File: src/rtl/muldiv_unit_pkg.sv
// Shared encodings for the execute stage: ALU ops, mul/div ops and the
// iterative multiply/divide FSM states.
package muldiv_unit_pkg;

    typedef enum logic [3:0] {
        ALU_ADD  = 4'h0,
        ALU_SUB  = 4'h1,
        ALU_AND  = 4'h2,
        ALU_OR   = 4'h3,
        ALU_XOR  = 4'h4,
        ALU_NOR  = 4'h5,
        ALU_SLT  = 4'h6,
        ALU_SLTU = 4'h7,
        ALU_SLL  = 4'h8,
        ALU_SRL  = 4'h9,
        ALU_SRA  = 4'hA,
        ALU_LUI  = 4'hB
    } alu_op_e;

    typedef enum logic [1:0] {
        MD_MULTU = 2'b00,
        MD_MULT  = 2'b01,
        MD_DIVU  = 2'b10,
        MD_DIV   = 2'b11
    } md_op_e;

    typedef enum logic [1:0] {
        ST_IDLE = 2'b00,
        ST_RUN  = 2'b01,
        ST_SIGN = 2'b10
    } md_state_e;

    typedef struct packed {
        logic is_div;
        logic is_signed;
    } md_ctl_t;

    function automatic md_ctl_t md_decode(input logic [1:0] op);
        md_ctl_t c;
        c.is_div    = (op == MD_DIVU) || (op == MD_DIV);
        c.is_signed = (op == MD_MULT) || (op == MD_DIV);
        return c;
    endfunction

endpackage

File: src/rtl/muldiv_signfix.sv
// Final sign correction of the unsigned {hi, lo} result:
// full 2*WIDTH negate for multiply, independent halves for divide.
module muldiv_signfix #(
    parameter int WIDTH = 32
) (
    input  logic [2*WIDTH-1:0] i_val,
    input  logic               i_div,
    input  logic               i_neg_q,
    input  logic               i_neg_r,
    output logic [2*WIDTH-1:0] o_val
);

    logic [2*WIDTH-1:0] w_full;
    logic [WIDTH-1:0]   w_q;
    logic [WIDTH-1:0]   w_r;

    assign w_full = -i_val;
    assign w_q    = -i_val[WIDTH-1:0];
    assign w_r    = -i_val[2*WIDTH-1:WIDTH];

    always_comb begin
        o_val = i_val;
        if (!i_div) begin
            if (i_neg_q) begin
                o_val = w_full;
            end
        end else begin
            if (i_neg_q) begin
                o_val[WIDTH-1:0] = w_q;
            end
            if (i_neg_r) begin
                o_val[2*WIDTH-1:WIDTH] = w_r;
            end
        end
    end

endmodule

File: src/rtl/muldiv_unit.sv
// Iterative MULT/MULTU/DIV/DIVU unit: one shift-add or restoring
// shift-subtract step per cycle, then a single sign-fixup cycle.
module muldiv_unit
    import muldiv_unit_pkg::*;
#(
    parameter int WIDTH = 32
) (
    input  logic             clock,
    input  logic             reset,
    input  logic             start,
    input  logic [1:0]       op,
    input  logic [WIDTH-1:0] a,
    input  logic [WIDTH-1:0] b,
    input  logic             flush,
    output logic             busy,
    output logic             done,
    output logic [WIDTH-1:0] hi,
    output logic [WIDTH-1:0] lo,
    output logic             div_by_zero
);

    localparam int CW = $clog2(WIDTH) + 1;

    md_state_e          r_state;
    md_state_e          w_next;
    logic [CW-1:0]      r_cnt;
    md_ctl_t            r_ctl;
    logic               r_neg_a;
    logic               r_neg_b;
    logic               r_dz;
    logic [WIDTH-1:0]   r_opnd;
    logic [2*WIDTH-1:0] r_prod;
    logic [WIDTH:0]     r_rem;
    logic               r_done;
    logic [WIDTH-1:0]   r_hi;
    logic [WIDTH-1:0]   r_lo;
    logic               r_dbz;

    md_ctl_t            w_ctl;
    logic               w_dz_in;
    logic               w_a_neg;
    logic               w_b_neg;
    logic [WIDTH-1:0]   w_ma;
    logic [WIDTH-1:0]   w_mb;
    logic               w_load;
    logic               w_step;
    logic               w_finish;
    logic [WIDTH:0]     w_mul_sum;
    logic [WIDTH+1:0]   w_shift;
    logic [WIDTH:0]     w_diff;
    logic               w_ge;
    logic [2*WIDTH-1:0] w_raw;
    logic [2*WIDTH-1:0] w_fix;
    logic               w_neg_q;
    logic               w_neg_r;

    assign w_ctl   = md_decode(op);
    assign w_dz_in = w_ctl.is_div && (b == '0);
    assign w_a_neg = w_ctl.is_signed && a[WIDTH-1];
    assign w_b_neg = w_ctl.is_signed && b[WIDTH-1];
    assign w_ma    = w_a_neg ? -a : a;
    assign w_mb    = w_b_neg ? -b : b;

    always_ff @(posedge clock or negedge reset) begin
        if (!reset) begin
            r_state <= ST_IDLE;
        end else begin
            r_state <= w_next;
        end
    end

    always_comb begin
        w_next   = r_state;
        w_load   = 1'b0;
        w_step   = 1'b0;
        w_finish = 1'b0;
        unique case (r_state)
            ST_IDLE: begin
                if (start && !flush) begin
                    w_load = 1'b1;
                    w_next = w_dz_in ? ST_SIGN : ST_RUN;
                end
            end
            ST_RUN: begin
                if (flush) begin
                    w_next = ST_IDLE;
                end else begin
                    w_step = 1'b1;
                    if (r_cnt == CW'(WIDTH - 1)) begin
                        w_next = ST_SIGN;
                    end
                end
            end
            ST_SIGN: begin
                w_next   = ST_IDLE;
                w_finish = !flush;
            end
            default: w_next = ST_IDLE;
        endcase
    end

    // Multiply: upper half accumulates, multiplier shifts out of the low end.
    assign w_mul_sum = {1'b0, r_prod[2*WIDTH-1:WIDTH]}
                     + (r_prod[0] ? {1'b0, r_opnd} : '0);

    // Divide: remainder shifts in the next dividend bit from the low half.
    assign w_shift = {r_rem, r_prod[WIDTH-1]};
    assign w_ge    = (w_shift >= {2'b00, r_opnd});
    assign w_diff  = w_shift[WIDTH:0] - {1'b0, r_opnd};

    always_ff @(posedge clock or negedge reset) begin
        if (!reset) begin
            r_cnt   <= '0;
            r_ctl   <= '0;
            r_neg_a <= 1'b0;
            r_neg_b <= 1'b0;
            r_dz    <= 1'b0;
            r_opnd  <= '0;
            r_prod  <= '0;
            r_rem   <= '0;
            r_done  <= 1'b0;
            r_hi    <= '0;
            r_lo    <= '0;
            r_dbz   <= 1'b0;
        end else begin
            r_done <= w_finish;
            if (w_load) begin
                r_cnt   <= '0;
                r_ctl   <= w_ctl;
                r_neg_a <= w_a_neg;
                r_neg_b <= w_b_neg;
                r_dz    <= w_dz_in;
                r_opnd  <= w_ctl.is_div ? w_mb : w_ma;
                if (w_dz_in) begin
                    r_rem  <= {1'b0, a};
                    r_prod <= {{WIDTH{1'b0}}, {WIDTH{1'b1}}};
                end else begin
                    r_rem  <= '0;
                    r_prod <= {{WIDTH{1'b0}}, w_ctl.is_div ? w_ma : w_mb};
                end
            end
            if (w_step) begin
                r_cnt <= r_cnt + CW'(1);
                if (r_ctl.is_div) begin
                    r_rem  <= w_ge ? w_diff : w_shift[WIDTH:0];
                    r_prod <= {r_prod[2*WIDTH-1:WIDTH],
                               r_prod[WIDTH-2:0], w_ge};
                end else begin
                    r_prod <= {w_mul_sum, r_prod[WIDTH-1:1]};
                end
            end
            if (w_finish) begin
                r_hi  <= w_fix[2*WIDTH-1:WIDTH];
                r_lo  <= w_fix[WIDTH-1:0];
                r_dbz <= r_dz;
            end
        end
    end

    // Divide-by-zero results are architectural as loaded: no sign fixup.
    assign w_raw   = r_ctl.is_div ? {r_rem[WIDTH-1:0], r_prod[WIDTH-1:0]}
                                  : r_prod;
    assign w_neg_q = !r_dz && (r_neg_a ^ r_neg_b);
    assign w_neg_r = !r_dz && r_neg_a;

    muldiv_signfix #(
        .WIDTH(WIDTH)
    ) u_signfix (
        .i_val  (w_raw),
        .i_div  (r_ctl.is_div),
        .i_neg_q(w_neg_q),
        .i_neg_r(w_neg_r),
        .o_val  (w_fix)
    );

    assign busy        = (r_state != ST_IDLE);
    assign done        = r_done;
    assign hi          = r_hi;
    assign lo          = r_lo;
    assign div_by_zero = r_dbz;

endmodule

File: config.mk
export PLATFORM = asap7
export DESIGN_NAME = muldiv_unit
export DESIGN_NICKNAME = d
export VERILOG_FILES = /design/src/rtl/muldiv_unit_pkg.sv /design/src/rtl/muldiv_signfix.sv /design/src/rtl/muldiv_unit.sv
export SDC_FILE = /design/constraint.sdc
export NUM_CORES = 1
export LEC_CHECK = 0
export BUFFER_PORTS_ARGS = -buffer_cell BUFx3_ASAP7_75t_R
export CORE_ASPECT_RATIO = 0.8
export CORE_MARGIN = 0.5
export CORE_UTILIZATION = 55
export CORNER = TC
export CTS_BUF_LIST = BUFx4_ASAP7_75t_R
export DETAILED_ROUTE_END_ITERATION = 8
export GPL_TIMING_DRIVEN = 0
export HOLD_SLACK_MARGIN = 8.0
export PLACE_DENSITY_LB_ADDON = 0.2
export SLEW_MARGIN = 20
export SYNTH_ARGS = -nofsm -noshare
export SYNTH_HDL_FRONTEND = slang
export SYNTH_SLANG_ARGS = --single-unit
File: constraint.sdc
# times in ps, capacitances in fF
create_clock -name clock -period 670 [get_ports clock]
set_input_delay 33.5 -clock clock [delete_from_list [all_inputs] [get_ports clock]]
set_output_delay 33.5 -clock clock [all_outputs]
set_load 1 [all_outputs]
### Word-level counts from Yosys, hierarchy flattened

Index checks and enable logic that the tools add are counted.

| word-level totals | value |
|---|---|
| register bits after elaboration | 207 |
| bits of input ports | 70 |
| output and inout bits | 67 |

| operators by class | value |
|---|---|
| add/sub/neg operators | 8 |
| order comparisons | 1 |
| equal/unequal tests | 9 |
| multiplexer cells | 31 |
| bitwise operators | 1 |
| reduce and logical (&&, ||, !) cells | 16 |

Operators with widths:

| cell | count |
|---|---|
| $mux 64 | 6 |
| $mux 32 | 9 |
| $mux 33 | 4 |
| $neg 32->32 | 4 |
| $neg 64->64 | 1 |
| $ge 34x32->1 | 1 |
| $add 32x32->33 | 1 |
| $sub 33x32->33 | 1 |
| $logic_not 32->1 | 1 |
| $mux 6 | 2 |
| $mux 2 | 4 |
| $add 6x1->6 const B | 1 |
| $eq 2x2->1 const B | 3 |
| $eq 6x5->1 const B | 1 |
| $logic_and 1x1->1 | 6 |
| $mux 1 | 5 |
| $eq 2x1->1 const B | 2 |
| $ne 2x2->1 const B | 2 |
| $pmux 2 s2 | 1 |
| $reduce_and 2->1 | 2 |
| $reduce_bool 2->1 | 2 |
| $ne 3x3->1 const B | 1 |
| $logic_not 1->1 | 2 |
| $logic_not 2->1 | 1 |
| 2 further kinds | 3 |

### Logic depth before layout (Yosys ltp)

Gate-level depths: netlist (run 1).

| depth | value |
|---|---|
| depth in word-level cells | 8 |
| depth in mapped cells | 15 |
| depth with buffers taken out | 13 |

### Hierarchy

A second synthesis (run 1) with hierarchy kept.

| second synthesis, totals | value |
|---|---|
| cells, all modules | 2358 |
| area, all modules | 293.904 um^2 |

Modules (own cells, without submodules):

| module | times used | cells each | area an instance (um^2) | seq. area each (um^2) |
|---|---|---|---|---|
| muldiv_unit | 1 | 2087 | 263.796 | 78.470 |
| muldiv_signfix | 1 | 271 | 30.108 | 0.000 |

### Worst setup path after synthesis (run 1)

No wires, ideal clock.

| path | value |
|---|---|
| path kind | flip-flop to flip-flop |
| start point | reg r_opnd[0] |
| end point | reg r_prod[0] |
| library setup time | 24.3 ps |
| data arrival time | 436.9 ps |
| path slack | 208.9 ps |
| stages on the path, launching flop included | 16 |
| path buffers | 2 |
| period minus slack after synthesis | 461.1 ps |
| cells stage by stage | DFFASRHQNx1 > BUFx2 > INVx1 > AND2x2 > FAx1 > MAJx2 > OA211x2 > OR2x2 > AO211x2 > NOR2x1 > OAI21x1 > BUFx2 > NOR2x1 > AO21x1 > AO32x1 > AOI21x1 |

| on the way | value |
|---|---|
| word-level cells in the longest chain between the ends | 3 |

RTL lines:

| item | RTL line | text |
|---|---|---|
| start: declaration | muldiv_unit.sv:31 | `logic [WIDTH-1:0] r_opnd;` |
| start signal: assignment | muldiv_unit.sv:133 | `r_opnd <= w_ctl.is_div ? w_mb : w_ma;` |
| $ge 34x32->1 | muldiv_unit.sv:108 | `assign w_ge = (w_shift >= {2'b00, r_opnd});` |
| $mux 64 | muldiv_unit.sv:144 | `if (r_ctl.is_div) begin` |
| $mux 64 | muldiv_unit.sv:142 | `if (w_step) begin` |
| end signal: assignment | muldiv_unit.sv:139 | `r_prod <= {{WIDTH{1'b0}}, w_ctl.is_div ? w_ma : w_mb};` |
| end signal: assignment | muldiv_unit.sv:146 | `r_prod <= {r_prod[2*WIDTH-1:WIDTH],` |
| end signal: assignment | muldiv_unit.sv:149 | `r_prod <= {w_mul_sum, r_prod[WIDTH-1:1]};` |
| end: declaration | muldiv_unit.sv:32 | `logic [2*WIDTH-1:0] r_prod;` |

No other way between the ends. The select of a mux whose other input is x is not followed.
A chain may end at the register's enable or synchronous reset.

### Worst setup path in the final report (run 1)

| path | value |
|---|---|
| start point | reg r_opnd[0] |
| end point | reg r_rem[27] |

| on the way | value |
|---|---|
| word-level cells in the longest chain between the ends | 4 |
| elaborated cells between the ends (all ways) | 5 |
| those cells by class | add/sub (1); order compare (1); mux (3) |

RTL lines:

| item | RTL line | text |
|---|---|---|
| $sub 33x32->33 / $ge 34x32->1 (equally long branches) | muldiv_unit.sv:109, muldiv_unit.sv:108 |  |
| $mux 33 * | muldiv_unit.sv:145 | `r_rem <= w_ge ? w_diff : w_shift[WIDTH:0];` |
| $mux 33 * | muldiv_unit.sv:144 |  |
| $mux 33 * | muldiv_unit.sv:142 |  |
| end signal: assignment | muldiv_unit.sv:135 | `r_rem <= {1'b0, a};` |
| end signal: assignment | muldiv_unit.sv:145 |  |
| end: declaration | muldiv_unit.sv:33 | `logic [WIDTH:0] r_rem;` |

Mark *: on every way between the ends. The rest lies on a longest branch, timed or not.

==> impl_metrics.tcl, run 1 <==
set metrics [dict create \
    status "finished clean" \
    drt_iter0_drc 648 \
    maxCapViolCount 0 \
    min_period_ps 557 \
    path_max_fanout 10 \
    synth_cells 2388 \
    mostFrequentLayoutCells "BUFx2 (317), AO21x1 (274), AND2x2 (251)" \
    seq_area_frac_synth_pct 26.5 \
    m2_length_um 2890 \
    cpPeakStageDelay_ps 55 \
    fillers 2932 \
    setup-tns-final_ps 0 \
    avgSynthCellArea_um2 0.124 \
    dpl.hpwl_um 6890 \
    rows 76 \
    ys_warn_count 1 \
    clkPwrFrac_pct 13.4 \
    clock_latency_ps 102 \
    p_sw_share_pct 42.4 \
    tightestPinTransition_ps 165 \
    final_common_cell "BUFx2" \
    grt_pass1_vias 22600 \
    cp.required_ps 762 \
    via_per_inst 8.24 \
    grt_max_degree 77 \
    cts_buffer_depth 3 \
    p_sw_uw 932 \
    root_buffer "BUFx4" \
    dr_wl_m4_um 1650 \
    diodes 0 \
    fin_nets 2991 \
    syn-cell-area_um2 296 \
    p_per_area_mw_per_mm2 6470 \
    numPortBuffers 136 \
    critPathTopFamily "compound AO/OA/AOI/OAI gates" \
    cts_tree "built" \
    synth_seq_cells 207 \
    crit_chain "BUFx2 > INVx1 > AND2x2 > FAx1 > MAJx2 > OA211x2 > OR2x2 > AO211x2 > NOR2x1 > OAI21x1 > BUFx2 > OA21x2 > XNOR2x2 > AO221x1 > BUFx2" \
    ir_worst_vdd_v 0.00258 \
    core_um2 531 \
    fmax_mhz 1790 \
    multi_input_area_um2 195 \
    p_seq_share_pct 21.2 \
    grt.overflow.total 0 \
    wl_per_cell_um 2.81 \
    synthArstFlopShare_pct 100 \
    ioPinCount 137 \
    crit_path_frequent_cell "BUFx2" \
    worst-path-buf-inv 4 \
    endpoint_kind "flip-flop" \
    wl_m3_um 4030 \
    drt_pre_antenna_iters 6 \
    final.period_utilization_pct 83.2 \
    routed_wl_um 8810 \
    crit_type "reg2reg" \
    drive_gt1_share_pct 47.5 \
    slowest_stage "DFFASRHQNx1" \
    power_frac_comb_pct 65.4 \
    start_util_pct 55.7 \
    final_util_pct 64.1 \
    arrival_ps 650 \
    ys.flop_type "DFFASRHQNx1" \
    holdCritPathClass "in2reg" \
    ant_nets 0 \
    p_int_uw 1270 \
    numCtsBuffers 39 \
    hold_viol 0 \
    die_h_um 21.7 \
    grt_pass1_wl_um 12900 \
    drc 0 \
    syn2layout_area_growth_pct 15.0 \
    skew_ps 8.69 \
    cts.clk_slew.worst_paths_ps 19 \
    slew_headroom_pct 48.5 \
    regArea_um2 78.5 \
    route.vias.total 25800 \
    gp_congestion 0.656 \
    htree_num_levels 2 \
    slew_violations 0 \
    finalSetupViolations 0 \
    grt_use_total_pct 17.6 \
    rsz0062_at_grt "no" \
    power_leakage_uw 0.276 \
    ys_types 42 \
    start_kind "flip-flop" \
    cts_sinks 207 \
    dieArea_um2 585 \
    die_w_um 26.9 \
]
-- state kept, by name (all words and copies together) (netlist names) --
register,flops
r_opnd,32
lo,32
r_neg_a,1
r_neg_b,1
div_by_zero,1
r_ctl,1
r_rem,33
done,1
r_cnt,6
r_dz,1
hi,32
r_state,2
r_prod,64
-- what timing repair did --
item	4_1_cts	5_1_grt
hold buffers	142	5
endpoints found under the hold margin	278	5
setup buffers	0	0
-- cell families (layout without fill, tap and decap cells) --
family	after synthesis	count (layout)	share of synthesized area, %
compound gates	708	708	26.0
xor+xnor	273	273	14.8
fa+ha+maj	34	34	1.53
buf+inv	380	731	7.33
flops	207	207	26.5
other cells	1	207	0.0148
simple gates	785	785	23.8
-- synthesized netlist by cell type (54+ instances only) --
library cell / number / area [µm²]
OA211x2: 66 / 7.70
DFFASRHQNx1: 207 / 78.5
OR2x2: 64 / 5.60
AND2x2: 251 / 22.0
BUFx2: 171 / 12.5
XOR2x2: 73 / 11.7
NOR2x1: 60 / 5.25
INVx1: 207 / 9.05
XNOR2x2: 200 / 32.1
AO21x1: 274 / 24.0
OAI21x1: 54 / 6.30
OA21x2: 146 / 14.9
OR3x1: 103 / 9.01
AND3x1: 101 / 8.84
NAND2x1: 129 / 11.3
-- worst paths after layout --
path                       startpoint          to  slack [ps]  cells after the start
min in group asynchronous       reset  r_prod[57]          16                      6
max                         r_opnd[0]   r_rem[27]         113                     15
min                             a[30]  r_opnd[30]          13                      5
max in group asynchronous       reset       hi[7]         524                      7
min reg2reg                     hi[4]       hi[4]          71                      2
max reg2reg                 r_opnd[0]   r_rem[27]         113                     15
-- worst reg2reg max path, delay by kind of cell (launching register included) --
kind / cells / stage delay, ps
adders and majority gates: 2 / 69
AOI/OAI and AO/OA: 5 / 178
xor gates and xnor gates: 1 / 35
buffers and inverters: 4 / 137
DFF: 1 / 55
and+or+nand+nor: 3 / 75
-- power by group through the flow --
stage / sequential (µW) / clock [µW] / combinational, µW
after global routing: 469 / 312 / 1480
after detailed placement: 470 / 0 / 1390
final: 466 / 295 / 1440
after global placement: 469 / 0 / 1380
after CTS: 463 / 296 / 1410
after floorplan: 444 / 0 / 1210
-- layer usage --
metal	vias up	global-route usage (%)	part of all wire, %
M3	2536	33.4	46
M6	0	0	0.17
M1	9082	-	-
M7	-	0	0
M4	287	8.40	19
M5	14	3.07	2.6
M2	13900	42.1	33
-- layout make-up --
type / instances / area share, %
buffer: 172 / 3.69
tap: 191 / 1.64
clock inverter: 13 / 0.240
sequential: 207 / 23.1
multi-input combinational: 1800 / 57.5
tie: 207 / 2.66
timing repair buffer: 285 / 6.96
inverter: 208 / 2.68
clock buffer: 53 / 1.59
-- per-stage QoR --
step / area, µm² / instances / hold WS (ps) / worst slack [ps] / power [µW]
floorplan: 305 / 2594 / 12.3 / 209 / 1650
global placement: 322 / 2921 / 63.2 / 127 / 1850
detailed placement: 323 / 2923 / 44.1 / 128 / 1860
CTS: 340 / 3131 / 8.04 / 126 / 2170
global route: 340 / 3136 / 8.10 / 107 / 2260
finish: 340 / 3136 / 13.1 / 113 / 2200
No activity file was read; power rests on OpenSTA's default activity.
==> run 2, diff against run 1 <==
Clock period 670 ps to 470 ps, I/O delays scaled along.
==> impl_metrics.tcl, run 2 (synthesis results as in run 1) <==
set metrics [dict create \
    diodes 0 \
    drt_iter0_drc 702 \
    holdWs_ps 14.8 \
    setup-tns-final_ps -61.5 \
    ir_worst_vdd_v 0.00370 \
    numCtsBuffers 39 \
    status "finished, violations left" \
    mostFrequentLayoutCells "BUFx2 (362), AO21x1 (274), AND2x2 (250)" \
    die_w_um 26.9 \
    htree_num_levels 2 \
    holdCritPathClass "in2reg" \
    ant_nets 0 \
    dieArea_um2 585 \
    crit_type "reg2reg" \
    finalSetupViolations 9 \
    skew_ps 8.61 \
    drc 0 \
    endpoint_kind "flip-flop" \
    grt_pass1_vias 23200 \
    power_leakage_uw 0.287 \
    path_max_fanout 5 \
    worstHoldStart "a[11]" \
    top_regs "r_prod: 64 flops, r_rem: 33 flops" \
    multi_input_area_um2 196 \
    cts.clk_slew.worst_paths_ps 20 \
    clock_latency_ps 103 \
    critPathTopFamily "compound AO/OA/AOI/OAI gates" \
    grt_use_total_pct 18.2 \
    grt_pass1_wl_um 13200 \
    hold_viol 0 \
    tightestPinTransition_ps 164 \
    critical_path.startpoint "r_prod[0]" \
    slowest_stage "DFFASRHQNx1" \
    core_um2 531 \
    grt_max_degree 77 \
    root_buffer "BUFx4" \
    final.period_utilization_pct 103 \
    slew_headroom_pct 48.8 \
    grt.overflow.total 0 \
    top_register "r_prod" \
    dpl.hpwl_um 6890 \
    wl_per_cell_um 2.81 \
    rsz0062_at_grt "yes" \
    postLayoutSetupSlackWorst_ps -12.4 \
    start_kind "flip-flop" \
    drt_pre_antenna_iters 4 \
    rows 76 \
    power_uw 3200 \
    slew_violations 0 \
    syn2layout_area_growth_pct 17.9 \
    cpPeakStageDelay_ps 82 \
    die_h_um 21.7 \
    worst-path-buf-inv 1 \
    cp.required_ps 547 \
    p_per_area_mw_per_mm2 9180 \
    arrival_ps 560 \
    crit_chain "BUFx3 > NOR2x1 > XNOR2x2 > OR4x1 > OA211x2 > OA211x2 > OA21x2 > OA222x2 > OA22x2 > OA22x2 > XOR2x2 > OAI21x1" \
    reg2reg_from "r_prod[0]" \
    gp_congestion 0.656 \
    violations "negative setup slack" \
    place_ws_ps -72.2 \
    routed_wl_um 9070 \
    ioPinCount 137 \
    fillers 2861 \
    cts_buffer_depth 3 \
    largest_reg_flops 64 \
    maxCapViolCount 0 \
    fin_nets 3080 \
    numPortBuffers 136 \
    cts_sinks 207 \
    start_util_pct 55.7 \
    route.vias.total 26300 \
    via_per_inst 8.14 \
    cts_tree "built" \
    fmax_mhz 2070 \
    place_area_um2 323 \
    fin_area_um2 348 \
    drive_gt1_share_pct 49.2 \
    min_period_ps 482 \
    regArea_um2 78.5 \
    final_common_cell "BUFx2" \
]
-- run 2: timing repair --
item                                   4_1_cts  5_1_grt
pin swaps                                   19       15
endpoints found under the hold margin      308        9
setup buffers                               23       10
setup endpoints to repair                   68       40
cloned                                       1        0
hold buffers                               199        5
-- run 2: path summary, 6_finish.rpt --
path                              endpoint  cells after the start  slack, ps
worst max-delay path            r_prod[57]                     12        -12
worst min-delay path             r_rem[11]                      7         15
worst max register to register  r_prod[57]                     12        -12
worst min register to register       hi[4]                      2         71
max in group asynchronous            hi[7]                      8        299
min in group asynchronous       r_prod[55]                      7         23
-- run 2: through the flow --
| stage | util [%] | cells |
|---|---|---|
| floorplan | - | 2594 |
| global placement | 60.7 | 2921 |
| detailed placement | 60.9 | 2923 |
| CTS | 65.3 | 3211 |
| global route | 65.7 | 3225 |
| finish | 65.7 | 3225 |
-- run 2: final cells by class --
cell class,count,area share [%]
tap,191,1.60
clock inverter,13,0.234
clock buffer,53,1.55
multi-input combinational,1800,56.3
timing repair buffer,376,8.88
inverter,208,2.63
buffer,170,3.67
tie,207,2.60
sequential,207,22.5
-- run 2: power breakdown --
group          switching [µW]  internal, µW
Clock                     215           207
Sequential                135           531
Combinational             997          1110
Total                    1350          1850
-- run 2: layer usage --
| metal | vias to the layer above | wire [µm] | global-route usage, % |
|---|---|---|---|
| M6 | 0 | 14 | 0 |
| M5 | 20 | 269 | 3.52 |
| M4 | 315 | 1730 | 8.65 |
| M3 | 2697 | 4140 | 34.6 |
| M7 | - | 0 | 0 |
| M2 | 14000 | 2910 | 42.7 |
| M1 | 9259 | - | - |
-- run 2: tightest hold or removal path, stage by stage --
cell and delay [ps]:
BUFx2 15, BUFx3 18, BUFx2 19, INVx1 11
OR3x1 16, OA211x2 23, AOI21x1 8
==> run 3, diff against run 2 <==
Settings changed: CTS_BUF_LIST BUFx4_ASAP7_75t_R to BUFx8_ASAP7_75t_R.
==> impl_metrics.tcl, run 3 (synthesis results as in run 1) <==
set metrics [dict create \
    hold_viol 0 \
    skew_ps 6.68 \
    diodes 0 \
    drt_pre_antenna_iters 4 \
    ir_worst_vdd_v 0.00370 \
    route.vias.total 25800 \
    worstHoldPathCells 5 \
    critical_path.startpoint "r_prod[0]" \
    cts_tree "built" \
    gp_congestion 0.656 \
    slew_headroom_pct 49.5 \
    power_uw 3210 \
    numPortBuffers 136 \
    core_um2 531 \
    min_period_ps 480 \
    top_register "r_prod" \
    cp.required_ps 535 \
    ant_nets 0 \
    violations "negative setup slack" \
    finalSetupViolations 6 \
    drt_iter0_drc 735 \
    die_w_um 26.9 \
    maxCapViolCount 0 \
    worstHoldStart "b[30]" \
    grt_max_degree 77 \
    via_per_inst 8.26 \
    power_leakage_uw 0.282 \
    die_h_um 21.7 \
    holdWs_ps 11.3 \
    clock_latency_ps 89 \
    cts.clk_slew.worst_paths_ps 16 \
    slew_violations 0 \
    rsz0062_at_grt "yes" \
    grt_use_total_pct 17.6 \
    routed_wl_um 8830 \
    setup-tns-final_ps -31.1 \
    cts_sinks 207 \
    grt_pass1_vias 22600 \
    numCtsBuffers 27 \
    path_max_fanout 5 \
    dieArea_um2 585 \
    dpl.hpwl_um 6890 \
    holdCritPathClass "in2reg" \
    reg2reg_from "r_prod[0]" \
    drc 0 \
    reg2reg_slack_ps -10 \
    grt_pass1_wl_um 12900 \
    root_buffer "BUFx8" \
    top_regs "r_prod: 64 flops, r_rem: 33 flops" \
    wl_per_cell_um 2.83 \
    final.period_utilization_pct 102 \
    largest_reg_flops 64 \
    worst-r2r-cell-count 12 \
    final_common_cell "BUFx2" \
    crit_type "reg2reg" \
    fin_nets 2982 \
    start_kind "flip-flop" \
    tightestPinTransition_ps 162 \
    endpoint_kind "flip-flop" \
    ioPinCount 137 \
    arrival_ps 546 \
    mostFrequentLayoutCells "BUFx2 (279), AO21x1 (274), AND2x2 (250)" \
    status "finished, violations left" \
    start_util_pct 55.7 \
    fmax_mhz 2080 \
    htree_num_levels 1 \
    rows 76 \
    syn2layout_area_growth_pct 15.8 \
    drive_gt1_share_pct 47.3 \
    postLayoutSetupSlackWorst_ps -10.3 \
    cts_buffer_depth 3 \
    grt.overflow.total 0 \
    p_per_area_mw_per_mm2 9370 \
    place_ws_ps -72.2 \
]
-- run 3: cell types whose count changed in the layout (fill, tap and decap cells not counted), moves of 2 or more --
cell | before | now
INVx2 | 12 | 8
AND3x2 | 0 | 2
BUFx2 | 362 | 279
INVx1 | 205 | 210
BUFx4 | 53 | 0
BUFx8 | 2 | 36
BUFx3 | 172 | 170
-- run 3: timing repair --
action | 4_1_cts | 5_1_grt
endpoints found under the setup margin | 65 | 40
pin swaps | 19 | 13
setup buffers | 21 | 7
cloned | 1 | 0
hold endpoints to repair | 203 | 2
hold buffers | 122 | 1
-- run 3: worst paths after layout --
check                                  end
worst max-delay path            r_prod[63]
worst min-delay path            r_opnd[30]
worst max register to register  r_prod[63]
worst min register to register       lo[5]
max in group asynchronous           lo[14]
min in group asynchronous       r_prod[55]
-- run 3: worst max-delay path, stage by stage, from the launching register on --
cell and delay, ps:
DFFASRHQNx1 81, BUFx3 36, NOR2x1 15, XNOR2x2 40, OR4x1 41, OA211x2 40, OA211x2 39, OA21x2 28
OA22x2 29, OA21x2 28, OR3x1 28, OA211x2 36, OAI21x1 12
-- run 3: metal layers --
layer	share of wire, %	track usage (%)	wire (µm)
M5	2.6	2.65	233
M2	33	42.3	2930
M4	18	8.12	1630
M7	0	0	0
M6	0.16	0	14
M3	46	33.7	4030
-- run 3: area by class of cell --
| cell class | instances | area (µm²) |
|---|---|---|
| multi-input combinational | 1800 | 196 |
| clock buffer | 34 | 5.95 |
| clock inverter | 13 | 0.977 |
| buffer | 170 | 12.8 |
| sequential | 207 | 78.5 |
| tap | 191 | 5.57 |
| tie | 207 | 9.05 |
| timing repair buffer | 290 | 24.5 |
| inverter | 208 | 9.14 |
| fill | 2932 | 188 |
-- run 3: through the flow --
| stage | area, µm² | utilization, % | cells |
|---|---|---|---|
| after floorplan | 305 | - | 2594 |
| after global placement | 322 | 60.7 | 2921 |
| after detailed placement | 323 | 60.9 | 2923 |
| after CTS | 342 | 64.4 | 3113 |
| after global routing | 343 | 64.5 | 3120 |
| final | 343 | 64.5 | 3120 |
-- run 3: power breakdown --
group          switching [µW]  internal (µW)  total, µW  leakage [µW]
registers                 132            532        664        0.0336
clock network             207            251        458       0.00880
logic                     989           1100       2090         0.239
total                    1330           1880       3210         0.282
